## src/rtl/rs232_pkg.sv

```systemverilog
// Purpose: shared RS232 definitions (state encoding, data width, default bit period) for TX and RX.
// Latency: n/a, declarations only.
// Backpressure: n/a.
package rs232_pkg;

   localparam int DATA_BITS           = 8;
   localparam int DEFAULT_CLK_DIVIDER = 5208;   // 9600 baud at 50 MHz

   typedef enum logic [1:0] {
      ST_IDLE  = 2'd0,
      ST_START = 2'd1,
      ST_DATA  = 2'd2,
      ST_STOP  = 2'd3
   } tx_state_t;

endpackage

```

## src/rtl/baud_tick.sv

```systemverilog
// Purpose: bit-period timer, counts 0..CLK_DIVIDER-1 and flags the last cycle of each bit.
// Latency: tick is combinational from the count register; clear takes effect on the next edge.
// Backpressure: none; free-running unless clear is held.
// Ports: clk, rst (async active-high), clear (hold count at 0),
//        tick (count == CLK_DIVIDER-1), count (current position inside the bit).
module baud_tick
   import rs232_pkg::*;
#(
   parameter int CLK_DIVIDER = DEFAULT_CLK_DIVIDER
) (
   input  logic        clk,
   input  logic        rst,
   input  logic        clear,
   output logic        tick,
   output logic [15:0] count
);

   localparam logic [15:0] LAST = 16'(CLK_DIVIDER - 1);

   logic [15:0] r_count;

   always_ff @(posedge clk or posedge rst) begin
      if (rst) begin
         r_count <= '0;
      end else if (clear || tick) begin
         r_count <= '0;
      end else begin
         r_count <= r_count + 16'd1;
      end
   end

   assign tick  = (r_count == LAST);
   assign count = r_count;

endmodule

```

## src/rtl/rs232_transmitter.sv

```systemverilog
// Purpose: 8N1 UART transmitter with a one-byte holding register for gap-free back-to-back frames.
// Latency: byte accepted at edge N, start bit on the line after edge N+1; frame lasts 10*CLK_DIVIDER cycles.
// Backpressure: data_ready low while the holding register is full; it is a flop, never combinational from data_valid.
// Ports: clk, rst (async active-high), data_in/data_valid/data_ready (byte handshake),
//        tx (serial line, idle high), busy (frame in progress), tx_done (last cycle of stop bit).
module rs232_transmitter
   import rs232_pkg::*;
#(
   parameter int CLK_DIVIDER = DEFAULT_CLK_DIVIDER
) (
   input  logic                 clk,
   input  logic                 rst,
   input  logic [DATA_BITS-1:0] data_in,
   input  logic                 data_valid,
   output logic                 data_ready,
   output logic                 tx,
   output logic                 busy,
   output logic                 tx_done
);

   // tx_done is registered, so it is armed one cycle before the stop bit ends.
   localparam logic [15:0] PRE_LAST = 16'(CLK_DIVIDER - 2);
   localparam logic [2:0]  LAST_BIT = 3'(DATA_BITS - 1);

   tx_state_t            r_state;
   logic [DATA_BITS-1:0] r_hold;
   logic                 r_hold_full;
   logic [DATA_BITS-1:0] r_shift;
   logic [2:0]           r_bit_idx;
   logic                 r_tx;
   logic                 r_busy;
   logic                 r_tx_done;

   logic                 w_clear;
   logic                 w_tick;
   logic [15:0]          w_count;
   logic                 w_load;

   // Timer parked at 0 while idle so the start bit gets a full period.
   assign w_clear = (r_state == ST_IDLE);

   baud_tick #(.CLK_DIVIDER(CLK_DIVIDER)) u_baud_tick (
      .clk   (clk),
      .rst   (rst),
      .clear (w_clear),
      .tick  (w_tick),
      .count (w_count)
   );

   // The held byte moves to the shifter from IDLE or at the very end of STOP.
   assign w_load = r_hold_full &&
                   ((r_state == ST_IDLE) || ((r_state == ST_STOP) && w_tick));

   // Holding register; a load and a write never coincide because data_ready is low while full.
   always_ff @(posedge clk or posedge rst) begin
      if (rst) begin
         r_hold      <= '0;
         r_hold_full <= 1'b0;
      end else if (w_load) begin
         r_hold_full <= 1'b0;
      end else if (data_valid && !r_hold_full) begin
         r_hold      <= data_in;
         r_hold_full <= 1'b1;
      end
   end

   always_ff @(posedge clk or posedge rst) begin
      if (rst) begin
         r_state   <= ST_IDLE;
         r_shift   <= '0;
         r_bit_idx <= '0;
         r_tx      <= 1'b1;
         r_busy    <= 1'b0;
         r_tx_done <= 1'b0;
      end else begin
         r_tx_done <= 1'b0;
         case (r_state)
            ST_IDLE: begin
               r_tx   <= 1'b1;
               r_busy <= 1'b0;
               if (w_load) begin
                  r_shift <= r_hold;
                  r_state <= ST_START;
                  r_tx    <= 1'b0;
                  r_busy  <= 1'b1;
               end
            end
            ST_START: begin
               if (w_tick) begin
                  r_state   <= ST_DATA;
                  r_bit_idx <= '0;
                  r_tx      <= r_shift[0];
               end
            end
            ST_DATA: begin
               if (w_tick) begin
                  r_shift   <= r_shift >> 1;
                  r_bit_idx <= r_bit_idx + 3'd1;
                  if (r_bit_idx == LAST_BIT) begin
                     r_state <= ST_STOP;
                     r_tx    <= 1'b1;
                  end else begin
                     // Next bit is shift[1] before this edge's shift lands.
                     r_tx <= r_shift[1];
                  end
               end
            end
            ST_STOP: begin
               if (w_count == PRE_LAST) begin
                  r_tx_done <= 1'b1;
               end
               if (w_tick) begin
                  if (w_load) begin
                     r_shift <= r_hold;
                     r_state <= ST_START;
                     r_tx    <= 1'b0;
                  end else begin
                     r_state <= ST_IDLE;
                     r_busy  <= 1'b0;
                  end
               end
            end
            default: begin
               r_state <= ST_IDLE;
               r_tx    <= 1'b1;
               r_busy  <= 1'b0;
            end
         endcase
      end
   end

   assign data_ready = !r_hold_full;
   assign tx         = r_tx;
   assign busy       = r_busy;
   assign tx_done    = r_tx_done;

endmodule
```

## config.mk

```make
export PLATFORM = asap7
export DESIGN_NAME = rs232_transmitter
export DESIGN_NICKNAME = d
export VERILOG_FILES = /design/src/rtl/rs232_pkg.sv /design/src/rtl/baud_tick.sv /design/src/rtl/rs232_transmitter.sv
export SDC_FILE = /design/constraint.sdc
export NUM_CORES = 1
export LEC_CHECK = 0
export BUFFER_PORTS_ARGS = -buffer_cell BUFx2_ASAP7_75t_R
export CAP_MARGIN = 20
export CORE_ASPECT_RATIO = 1.75
export CORE_UTILIZATION = 45
export CORNER = BC
export CTS_CLUSTER_DIAMETER = 10
export CTS_CLUSTER_SIZE = 16
export DETAILED_ROUTE_END_ITERATION = 8
export PLACE_DENSITY = 0.69
export SETUP_SLACK_MARGIN = 40.0
export SLEW_MARGIN = 10
export SYNTH_ARGS = -nofsm -noshare
export SYNTH_HDL_FRONTEND = slang
export SYNTH_SLANG_ARGS = --single-unit
```

## constraint.sdc

```tcl
# times in ps, capacitances in fF
create_clock -name clk -period 390 [get_ports clk]
set_input_delay 97.5 -clock clk [delete_from_list [all_inputs] [get_ports clk]]
set_output_delay 97.5 -clock clk [all_outputs]
set_load 10 [all_outputs]
```

# Word-level counts from Yosys, hierarchy flattened
# Cells that the tools add are included.
dict set report totals {
  ff_bits 41
  out_inout_bits 4
  wordCells 72
  input_bits 11
}
dict set report op_classes {
  mux 30
  eq_ne 13
  bitwise_logic 1
  reduce_logical 17
  add_sub_neg 2
}
# operator n
set op_table {}
lappend op_table {{16-bit by 13-bit equality test with 1-bit output (second input constant)} 2}
lappend op_table {{8-bit 2-to-1 mux} 3}
lappend op_table {{8-bit one-hot mux with 3 select lines} 1}
lappend op_table {{16-bit by 1-bit adder with 16-bit output (second input constant)} 1}
lappend op_table {{16-bit 2-to-1 mux} 1}
lappend op_table {{1-bit 2-to-1 mux} 14}
lappend op_table {{2-bit 2-to-1 mux} 5}
lappend op_table {{3-bit AND reduction} 3}
lappend op_table {{2-bit != test (second input constant)} 4}
lappend op_table {{2-bit one-hot mux with 4 select lines} 1}
lappend op_table {{3-bit 2-to-1 mux} 2}
lappend op_table {{2-bit by 1-bit != test with 1-bit output (second input constant)} 3}
lappend op_table {{3-bit one-hot mux with 2 select lines} 1}
lappend op_table {{2-bit nonzero test} 3}
lappend op_table {{5-bit AND reduction} 1}
lappend op_table {{2-bit equality test (second input constant)} 2}
lappend op_table {{1-bit one-hot mux with 4 select lines} 1}
lappend op_table {{4-bit AND reduction} 1}
lappend op_table {{3-bit by 1-bit adder with 3-bit output (second input constant)} 1}
lappend op_table {{3-bit equality test (second input constant)} 1}
lappend op_table {{1-bit logical AND} 3}
lappend op_table {{3-bit nonzero test} 1}
lappend op_table {{2-bit by 1-bit equality test with 1-bit output (second input constant)} 1}
lappend op_table {{2-bit logical NOT} 1}
lappend op_table {{other kinds (5)} 6}

# Longest topological paths before layout
# Gate-level depths: netlist of run 1.
dict set report logic_depth {
  depth_word 7
  ltp_mapped 7
  depth_no_buf 5
}

# By module
# Synthesis of run 1 repeated with hierarchy kept, for this count alone.
dict set report hier_totals {
  cells_unflattened 218
  hier_area_um2 32.426
}
# module area_per_inst_um2 cells_per_inst seq_area_each_um2 instances
set by_module_without_submodules {}
lappend by_module_without_submodules {rs232_transmitter 19.683 133 9.477 1}
lappend by_module_without_submodules {baud_tick 12.743 85 6.065 1}

# Least setup slack after synthesis of run 1
# Ideal clock, no wire load.
dict set report synth_path {
  path_type {register to register}
  start {register u_baud_tick.r_count[2], in the netlist u_baud_tick.count[2]}
  end {register u_baud_tick.r_count[15], in the netlist u_baud_tick.count[15]}
  period_less_slack_ps 223.7
  stages_incl_launch_ff 6
  slack_ps 166.3
  required_ps 375.4
  t_arrival_ps 209.2
  n_path_buf 0
  cell_sequence {DFFASRHQNx1 > OR5x2 > OR5x2 > OR4x2 > XNOR2x1 > AND2x4}
}
dict set report synth_via {
  elab_chain_cells 3
}
# element line_no
set synth_rtl {}
lappend synth_rtl {{from (decl)} baud_tick.sv:20} ;# logic [15:0] r_count;
lappend synth_rtl {{from (signal assigned)} baud_tick.sv:28} ;# r_count <= r_count + 16'd1;
lappend synth_rtl {{branches (longest 2 deep; another with 16-bit by 1-bit adder with 16-bit output)} --}
lappend synth_rtl {{16-bit 2-to-1 mux *} baud_tick.sv:25} ;# end else if (clear || tick) begin
# Every way passes the cells marked *.
# A chain may end at the register's enable or synchronous reset.

# Final worst setup path of run 1
dict set report layout_path {
  start {register r_hold_full}
  end {output port data_ready}
}
dict set report layout_via {
  elab_chain_cells 1
}
# element line_no
set layout_rtl {}
lappend layout_rtl {{from (decl)} rs232_transmitter.sv:27} ;# logic r_hold_full;
lappend layout_rtl {{from (signal assigned)} rs232_transmitter.sv:58} ;# r_hold_full <= 1'b0;
lappend layout_rtl {{from (signal assigned)} rs232_transmitter.sv:60} ;# r_hold_full <= 1'b0;
lappend layout_rtl {{from (signal assigned)} rs232_transmitter.sv:63} ;# r_hold_full <= 1'b1;
lappend layout_rtl {{1-bit logical NOT} rs232_transmitter.sv:132} ;# assign data_ready = !r_hold_full;
lappend layout_rtl {{to (decl)} rs232_transmitter.sv:15} ;# output logic data_ready,
# Every way passes these cells.

==> key figures, run 1 <==
Finish
  • # nets final: 287
  • FILL cells: 394
  • Commonest cells after routing, fill and taps aside: 41 x DFFASRHQNx1_ASAP7_75t_R, 41 x TIEHIx1_ASAP7_75t_R, 23 x AND3x1_ASAP7_75t_R, 23 x NAND2x1_ASAP7_75t_R, 22 x INVx1_ASAP7_75t_R
  • Number of inserted diodes: 0
  • Filler-free cell count of the finished design: 359
  • Synthesis-to-finish area growth: 16.77%
  • Share of cells above drive strength 1: 22.74%

Floorplanning
  • Effective utilization at floorplan: 46.24%
  • I/O pins: 15
  • Die outline area: 111.9 um2
  • Overall die height: 13.26 um
  • Number of rows created at floorplan: 41
  • Core box area: 70.54 um2
  • Die outline width: 8.435 um

Critical path
  • Startpoint types: register
  • Number of stages on the worst setup path: 1
  • Cell with the largest stage delay on the worst path: DFFASRHQNx1_ASAP7_75t_R
  • Category of the worst setup path capture point: output port
  • Worst setup path category: reg -> out
  • Required time reported for the critical path endpoint: 293 ps
  • Worst-case reg-to-reg path depth: 5
  • CP max stage delay: 69 ps
  • Maximum fanout along the worst path: 10
  • Cells along the critical path: BUFx2
  • Critical Path AT: 151 ps
  • Worst path top cell family by delay: flip-flops
  • Critical path buffer and inverter count: 1

Clock network
  • CTS hold repair buffers: 0
  • Setup Fix Bufs, Post-CTS: 0
  • Total clock sinks: 41
  • Clock transition at the registers of the reported paths: 17 ps
  • Number of CTS-inserted buffers: 5
  • Maximum buffer depth of the clock tree: 2
  • Clock latency on the worst-skew pair: 43 ps
  • Clock tree root driver cell: BUFx4_ASAP7_75t_R
  • H-Tree Level Count: 2
  • CTS tree: done
  • Post-cts repair resize count: 0

Run status
  • Outcome: finished, final reports clean

Power and ir drop
  • Pwr Total: 424.2 uW
  • Relative contribution of the clock network to total power: 28.7%
  • Sw frac: 31.30%
  • Logic pwr share: 24.2%
  • Power per unit of standard cell area: 11140 mW/mm2
  • Internal cell power: 291.4 uW
  • Sequential share of power: 47.1%
  • Net switching power figure: 132.8 uW
  • IR Drop Worst-Case VDD: 2.941 mV
  • Standby leakage power: 0.01770 uW

Routing
  • Routed length per instance: 1.560 um
  • Number of optimization iterations in the first detailed-route pass: 2
  • Antenna-violating nets left: 0
  • Per-cell via count in the routed design: 5.969
  • Final routed wirelength across all metal layers: 560 um
  • Vias: 2143
  • Drt initial violations: 49
  • Remaining DRCs: 0

Synthesis
  • Most used flip-flop cell after synthesis: DFFASRHQNx1_ASAP7_75t_R
  • Synthesized area per cell: 0.1456 um2
  • Sequential element share of the synthesized area: 47.65%
  • FF+latch count, synth: 41
  • Synthesis Warnings: 1
  • Share of flip-flops with an asynchronous set or reset: 100.0%
  • Number of standard cells after synthesis: 224
  • Yosys cell types: 32
  • Cell area after technology mapping: 32.62 um2

Timing
  • Worst setup skew after layout: 2.910 ps
  • Max-slew headroom: 59.39%
  • Hold slack: 46.79 ps
  • Final hold vios: 0
  • Upper clock frequency limit: 4029 MHz
  • Count of final max-slew check failures: 0
  • Final setup vio count: 0
  • Crit path time final: 248.2 ps
  • Final critical-path setup slack: 141.8 ps
  • Worst Max-Slew Pin Slew: 130.0 ps
  • Tcrit/Tclk final: 63.64%
  • Unrepaired setup endpoints after global routing: no
  • Sum of negative setup slack: 0 ps

GRT
  • Global-route total usage across every layer: 6.741%
  • Routing usage on M4: 2.181%
  • Global-route track usage on M3: 15.19%
  • Maximum number of pins on one net before global-route repair: 23
  • Busiest layer in global routing: M3
  • Global-route wire length before repair: 946 um
  • GR M2 Demand/Resource: 12.74%
  • Final global-route overflow total: 0
  • Number of global-route vias before repair: 2070

Placed design
  • Post-Place Worst Slack: 153.1 ps
  • Number of cells in the design after placement: 351
  • Port-buffer cells: 14
  • Post-DP HPWL: 424 um
  • Final weighted congestion of routability-driven global placement: 0.5105

Run
  • Number of max-cap violations: 0

Min path
  • Worst min-delay path category: reg -> reg
  • Cells on Worst Hold Path: 2
## path summary, 6_finish.rpt
path                                       from                     to  slack (ps)
max                                 r_hold_full             data_ready         142
max in group asynchronous                   rst   u_baud_tick.count[3]         233
min in group asynchronous                   rst              r_hold[7]          83
max reg2reg                u_baud_tick.count[0]  u_baud_tick.count[15]         150
min reg2reg                          r_shift[3]             r_shift[3]          47
min                                  r_shift[3]             r_shift[3]          47
## final cells by class
class | count | area (um2) | share of cell area (%)
multi-input cells | 150 | 15.19 | 39.89
tie cells | 41 | 1.793 | 4.709
clock buffers | 8 | 1.094 | 2.871
flip-flops and latches | 41 | 15.54 | 40.81
repair buffers | 15 | 1.108 | 2.910
inverters | 22 | 0.9623 | 2.527
well taps | 82 | 2.391 | 6.279
## flip-flops by register name, indices dropped and copies added, names as in the netlist
signal / flops
u_baud_tick.count: 16
r_hold: 8
r_shift: 8
r_bit_idx: 3
r_state: 2
busy: 1
r_hold_full: 1
tx: 1
tx_done: 1
## cells by family after synthesis
group,count (synthesis),share of synthesized area [%]
buffers and inverters,32,5.633
AOI/OAI and AO/OA,53,17.70
xor gates and xnor gates,5,2.503
adders and majority gates,1,0.4023
other,1,0.1341
DFF,41,47.65
and+or+nand+nor,91,25.97
## power groups by stage
stage	combinational [uW]	sequential [uW]	clock [uW]
after floorplan	104	193	0
after global placement	102	203	0
after detailed placement	102	203	0
after CTS	103	200	123
after global routing	108	202	128
final	103	200	122
## through the flow
step	util (%)	cell area, um2
final	53.99	38.08
after global routing	53.99	38.08
after CTS	53.99	38.08
after detailed placement	52.44	36.99
after global placement	52.44	36.99
after floorplan	-	34.37
## synth_stat cells (2+ instances only)
| cell type | instances | share of area (%) |
|---|---|---|
| OR3x1_ASAP7_75t_R | 8 | 2.1 |
| DFFASRHQNx1_ASAP7_75t_R | 41 | 48 |
| NAND2x1_ASAP7_75t_R | 23 | 6.2 |
| AND4x1_ASAP7_75t_R | 3 | 0.94 |
| XOR2x2_ASAP7_75t_R | 2 | 0.98 |
| BUFx6f_ASAP7_75t_R | 2 | 0.89 |
| OA21x2_ASAP7_75t_R | 11 | 3.4 |
| OR4x1_ASAP7_75t_R | 7 | 2.2 |
| OAI21x1_ASAP7_75t_R | 12 | 4.3 |
| INVx1_ASAP7_75t_R | 22 | 3.0 |
| XNOR2x2_ASAP7_75t_R | 2 | 0.98 |
| OR5x2_ASAP7_75t_R | 2 | 0.80 |
| AOI21x1_ASAP7_75t_R | 4 | 1.4 |
| OR4x2_ASAP7_75t_R | 3 | 1.1 |
| OR5x1_ASAP7_75t_R | 2 | 0.72 |
| AND2x2_ASAP7_75t_R | 8 | 2.1 |
| AND3x1_ASAP7_75t_R | 23 | 6.2 |
| BUFx2_ASAP7_75t_R | 8 | 1.8 |
| OR2x2_ASAP7_75t_R | 3 | 0.80 |
| OA22x2_ASAP7_75t_R | 2 | 0.89 |
| OA211x2_ASAP7_75t_R | 2 | 0.72 |
| NOR2x1_ASAP7_75t_R | 6 | 1.6 |
| AO21x1_ASAP7_75t_R | 19 | 5.1 |
## metal layers
metal  vias to the layer above  share of wire (%)  wire length, um
M1                         834                  -                -
M2                        1220                 33              186
M3                          78                 58              325
M4                          11                5.9               33
M5                           0                2.7               15
M6                           0                  0                0
M7                           -                  0                0
Power figures use the tool's default switching activity.
==> run 2, diff against run 1 <==
clock period = 245 ps   (was 390 ps; I/O delays follow)
==> key figures, run 2 (same netlist as run 1, synthesis figures left out) <==
Clock network
  • CTS tree: done
  • Clock tree root driver cell: BUFx4_ASAP7_75t_R
  • H-Tree Level Count: 2
  • Clock latency on the worst-skew pair: 42 ps
  • Maximum buffer depth of the clock tree: 2
  • Number of CTS-inserted buffers: 5
  • Total clock sinks: 41
  • Clock transition at the registers of the reported paths: 17 ps

GRT
  • Global-route total usage across every layer: 7.137%
  • Global-route wire length before repair: 997 um
  • Maximum number of pins on one net before global-route repair: 26
  • Number of global-route vias before repair: 2179
  • Final global-route overflow total: 0

Placed design
  • Post-DP HPWL: 446.8 um
  • Final weighted congestion of routability-driven global placement: 0.5062
  • Port-buffer cells: 14

Routing
  • Drt initial violations: 19
  • Number of optimization iterations in the first detailed-route pass: 4
  • DR WL M4: 36 um
  • M3 WL: 358 um
  • Antenna-violating nets left: 0
  • M2 wire length: 184 um
  • Routed length per instance: 1.563 um
  • Vias: 2211
  • Remaining DRCs: 0
  • Per-cell via count in the routed design: 5.849
  • Final routed wirelength across all metal layers: 591 um

Floorplanning
  • Die outline width: 8.435 um
  • Effective utilization at floorplan: 46.24%
  • Number of rows created at floorplan: 41
  • Core box area: 70.54 um2
  • Overall die height: 13.26 um
  • Die outline area: 111.9 um2
  • I/O pins: 15

Critical path
  • Required time reported for the critical path endpoint: 274 ps
  • Capture instance of the worst register-to-register path: u_baud_tick.count[15]
  • Reg-to-reg setup timing slack: 34 ps
  • FF-to-FF Start: u_baud_tick.count[1]
  • Startpoint types: register
  • Cell repeated most along the worst path: OR5x2_ASAP7_75t_R
  • Category of the worst setup path capture point: register
  • CP max stage delay: 50 ps
  • Cells along the critical path: OR5x2 > OR5x2 > OR4x2 > XNOR2x1 > AND2x4
  • Worst setup path category: reg -> reg
  • Maximum fanout along the worst path: 5
  • Critical Path AT: 240 ps
  • Cell with the largest stage delay on the worst path: DFFASRHQNx1_ASAP7_75t_R
  • Worst-case reg-to-reg path depth: 5

Finish
  • Synthesis-to-finish area growth: 22.04%
  • Area taken by flip-flops and latches: 15.54 um2
  • Number of inserted diodes: 0
  • Number of flip-flops under the largest register name: 16
  • # nets final: 307
  • Commonest cells after routing, fill and taps aside: 41 x DFFASRHQNx1_ASAP7_75t_R, 41 x TIEHIx1_ASAP7_75t_R, 22 x INVx1_ASAP7_75t_R, 22 x NAND2x1_ASAP7_75t_R, 22 x AND3x1_ASAP7_75t_R
  • FILL cells: 383
  • Share of cells above drive strength 1: 28.38%
  • Multi-input logic area: 15.37 um2

Power and ir drop
  • IR Drop Worst-Case VDD: 4.473 mV
  • Standby leakage power: 0.01991 uW
  • Power per unit of standard cell area: 16690 mW/mm2
  • Pwr Total: 664.4 uW

Min path
  • Cells on Worst Hold Path: 2
  • WHS Endpoint: r_hold[5]
  • Startpoint of the most critical hold path: data_in[5]
  • Worst min-delay path category: in -> reg

Timing
  • Worst Max-Slew Pin Slew: 105.3 ps
  • Final setup vio count: 0
  • Crit path time final: 211.1 ps
  • Final hold vios: 0
  • Max-slew headroom: 67.09%
  • Upper clock frequency limit: 4738 MHz
  • Worst setup skew after layout: 2.520 ps
  • Tcrit/Tclk final: 86.15%
  • Unrepaired setup endpoints after global routing: yes
  • Count of final max-slew check failures: 0
  • Sum of negative setup slack: 0 ps

Run status
  • Outcome: finished, final reports clean

Run
  • Number of max-cap violations: 0
[run 2: cell types whose count changed in the layout (fill, tap and decap cells not counted), sizes merged]
| cell | delta |
|---|---|
| BUF | +19 |
[run 2: critical path: cells and delay by family, from the launching register on]
family	cells	cell delay (ps)
flip-flops	1	50
AND/OR/NAND/NOR	4	136
XOR/XNOR	1	11
[run 2: worst max-delay path by stage]
stage / start / to / slack [ps] / cells past startpoint
after floorplan: u_baud_tick.count[0] / u_baud_tick.count[15] / 23 / 6
after global placement: u_baud_tick.count[4] / u_baud_tick.count[15] / 24 / 5
after detailed placement: u_baud_tick.count[4] / u_baud_tick.count[15] / 23 / 5
after CTS: u_baud_tick.count[1] / u_baud_tick.count[15] / 34 / 5
after global routing: u_baud_tick.count[1] / u_baud_tick.count[15] / 29 / 5
final: u_baud_tick.count[1] / u_baud_tick.count[15] / 34 / 5
[run 2: what timing repair did]
action                     4_1_cts  5_1_grt
setup buffers                    7        2
setup endpoints to repair        9       16
pin swaps                        1        5
gates resized for setup          1        3
hold buffers                     0        0
cloned                           0        0
[run 2: final cells by class]
type / count / area share, %
flip-flops and latches: 41 / 39.05
clock buffers: 7 / 1.905
tie cells: 41 / 4.505
repair buffers: 35 / 7.509
inverters: 22 / 2.418
well taps: 82 / 6.007
multi-input cells: 150 / 38.61
[run 2: per-layer routing]
metal / vias to the layer above / global-route usage, % / part of all wire (%)
M7: - / 0 / 0
M6: 0 / 0 / 0
M5: 0 / 2.201 / 1.9
M4: 12 / 2.373 / 6.1
M3: 89 / 16.83 / 61
M2: 1236 / 12.99 / 31
M1: 874 / - / -
[run 2: metrics by stage]
stage / util [%] / hold slack, ps / setup WS [ps] / instance area (um2) / std cells
after CTS: 55.93 / 31.58 / 33.89 / 39.45 / 376
final: 56.43 / 32.31 / 33.94 / 39.80 / 378
after global routing: 56.43 / 29.43 / 28.80 / 39.80 / 378
after floorplan: - / 44.94 / 23.49 / 34.38 / 264
after global placement: 53.89 / 46.12 / 24.02 / 38.01 / 362
after detailed placement: 53.89 / 46.49 / 22.85 / 38.01 / 362
[run 2: where the power goes]
group,total (uW),switching [uW],internal (uW)
Sequential,302,43.3,258
Combinational,213,95.8,117
Clock,150,77.6,72.5
==> run 3, diff against run 2 <==
RECOVER_POWER = 50   (was unset)
==> key figures, run 3 (same netlist as run 1, synthesis figures left out) <==
Placed design
  • Final weighted congestion of routability-driven global placement: 0.5062
  • Post-place instance area: 38.01 um2
  • Post-DP HPWL: 446.8 um
  • Port-buffer cells: 14

Critical path
  • Maximum fanout along the worst path: 5
  • Category of the worst setup path capture point: register
  • Worst setup path category: reg -> reg
  • Worst-case reg-to-reg path depth: 5
  • Required time reported for the critical path endpoint: 274 ps
  • Startpoint types: register
  • Start point of the critical path: u_baud_tick.count[1]
  • FF-to-FF Start: u_baud_tick.count[1]
  • Capture instance of the worst register-to-register path: u_baud_tick.count[15]
  • CP max stage delay: 50 ps
  • Cell with the largest stage delay on the worst path: DFFASRHQNx1_ASAP7_75t_R
  • Cell repeated most along the worst path: OR5x2_ASAP7_75t_R
  • Reg-to-reg setup timing slack: 34 ps
  • Critical path buffer and inverter count: 0
  • Worst path top cell family by delay: simple AND/OR/NAND/NOR gates
  • Critical Path AT: 240 ps
  • Cells along the critical path: OR5x2 > OR5x2 > OR4x2 > XNOR2x1 > AND2x4
  • Critical Path Sink: u_baud_tick.count[15]
  • Number of stages on the worst setup path: 5

GRT
  • Number of global-route vias before repair: 2179
  • Global-route total usage across every layer: 7.137%
  • Maximum number of pins on one net before global-route repair: 26
  • Final global-route overflow total: 0
  • Global-route wire length before repair: 997 um

Floorplanning
  • Die outline width: 8.435 um
  • Number of rows created at floorplan: 41
  • I/O pins: 15
  • Overall die height: 13.26 um
  • Die outline area: 111.9 um2
  • Core box area: 70.54 um2
  • Effective utilization at floorplan: 46.24%

Run status
  • Outcome: finished, final reports clean

Finish
  • FILL cells: 384
  • Fin util: 56.28%
  • Share of cells above drive strength 1: 28.38%
  • Synthesis-to-finish area growth: 21.73%
  • Number of inserted diodes: 0
  • # nets final: 307
  • Commonest cells after routing, fill and taps aside: 41 x DFFASRHQNx1_ASAP7_75t_R, 41 x TIEHIx1_ASAP7_75t_R, 22 x INVx1_ASAP7_75t_R, 22 x NAND2x1_ASAP7_75t_R, 22 x AND3x1_ASAP7_75t_R
  • Final Cell Area: 39.70 um2
  • Number of flip-flops under the largest register name: 16

Timing
  • Tcrit/Tclk final: 86.15%
  • Unrepaired setup endpoints after global routing: yes
  • Count of final max-slew check failures: 0
  • Hold slack: 32.33 ps
  • Final hold vios: 0
  • Final setup vio count: 0
  • Sum of negative setup slack: 0 ps
  • Worst Max-Slew Pin Slew: 100.6 ps
  • Crit path time final: 211.1 ps
  • Upper clock frequency limit: 4738 MHz
  • Max-slew headroom: 68.58%
  • Worst setup skew after layout: 2.520 ps

Routing
  • Remaining DRCs: 0
  • Number of optimization iterations in the first detailed-route pass: 4
  • Final routed wirelength across all metal layers: 591 um
  • Per-cell via count in the routed design: 5.841
  • Antenna-violating nets left: 0
  • Vias: 2208
  • Routed length per instance: 1.563 um
  • Drt initial violations: 19

Clock network
  • Clock latency on the worst-skew pair: 42 ps
  • Number of CTS-inserted buffers: 5
  • Clock transition at the registers of the reported paths: 17 ps
  • Clock tree root driver cell: BUFx4_ASAP7_75t_R
  • H-Tree Level Count: 2
  • CTS tree: done
  • Maximum buffer depth of the clock tree: 2
  • Total clock sinks: 41

Power and ir drop
  • Sequential share of power: 45.5%
  • IR Drop Worst-Case VDD: 4.473 mV
  • Internal cell power: 447.0 uW
  • Standby leakage power: 0.01975 uW
  • Pwr Total: 663.5 uW
  • Sw frac: 32.63%
  • Power per unit of standard cell area: 16710 mW/mm2
  • Logic pwr share: 31.9%
  • Net switching power figure: 216.5 uW
  • Relative contribution of the clock network to total power: 22.6%

Run
  • Number of max-cap violations: 0

Min path
  • Cells on Worst Hold Path: 2
  • Worst min-delay path category: in -> reg
run 3: area by class of cell:
type | count | area, um2 | area share, %
repair buffers | 35 | 2.887 | 7.271
tie cells | 41 | 1.793 | 4.517
flip-flops and latches | 41 | 15.54 | 39.15
multi-input cells | 150 | 15.37 | 38.71
inverters | 22 | 0.9623 | 2.424
clock buffers | 7 | 0.7582 | 1.910
well taps | 82 | 2.391 | 6.023
run 3: worst min-delay path by stage:
stage,startpoint,endpoint,slack [ps]
final,data_in[5],r_hold[5],32
after global routing,data_in[4],r_hold[4],29
after CTS,data_in[5],r_hold[5],32
after detailed placement,r_shift[2],r_shift[2],46
after global placement,r_shift[5],r_shift[5],46
after floorplan,r_shift[2],r_shift[2],45
run 3: timing repair:
action | 4_1_cts | 5_1_grt
hold buffers | 0 | 0
setup buffers | 7 | 2
gates resized for setup | 1 | 3
hold endpoints to repair | 0 | 0
endpoints found under the setup margin | 9 | 16
pin swaps | 1 | 5
run 3: power by group through the flow:
stage | clock network (uW) | registers [uW] | logic, uW
2_1_floorplan | 0 | 308 | 166
3_3_place_gp | 0 | 311 | 190
3_5_place_dp | 0 | 312 | 191
4_1_cts | 152 | 301 | 211
5_1_grt | 159 | 305 | 220
6_report | 150 | 302 | 212
run 3: metal layers:
layer / track usage, % / vias up / routed length, um
M7: 0 / - / 0
M6: 0 / 0 / 0
M5: 2.201 / 0 / 11
M4: 2.373 / 12 / 35
M3: 16.83 / 87 / 358
M2: 12.99 / 1235 / 186
M1: - / 874 / -
run 3: metrics by stage:
step / std cells / setup slack [ps]
floorplan: 264 / 23.49
global placement: 362 / 24.02
detailed placement: 362 / 22.85
CTS: 376 / 33.89
global route: 378 / 28.80
finish: 378 / 33.94
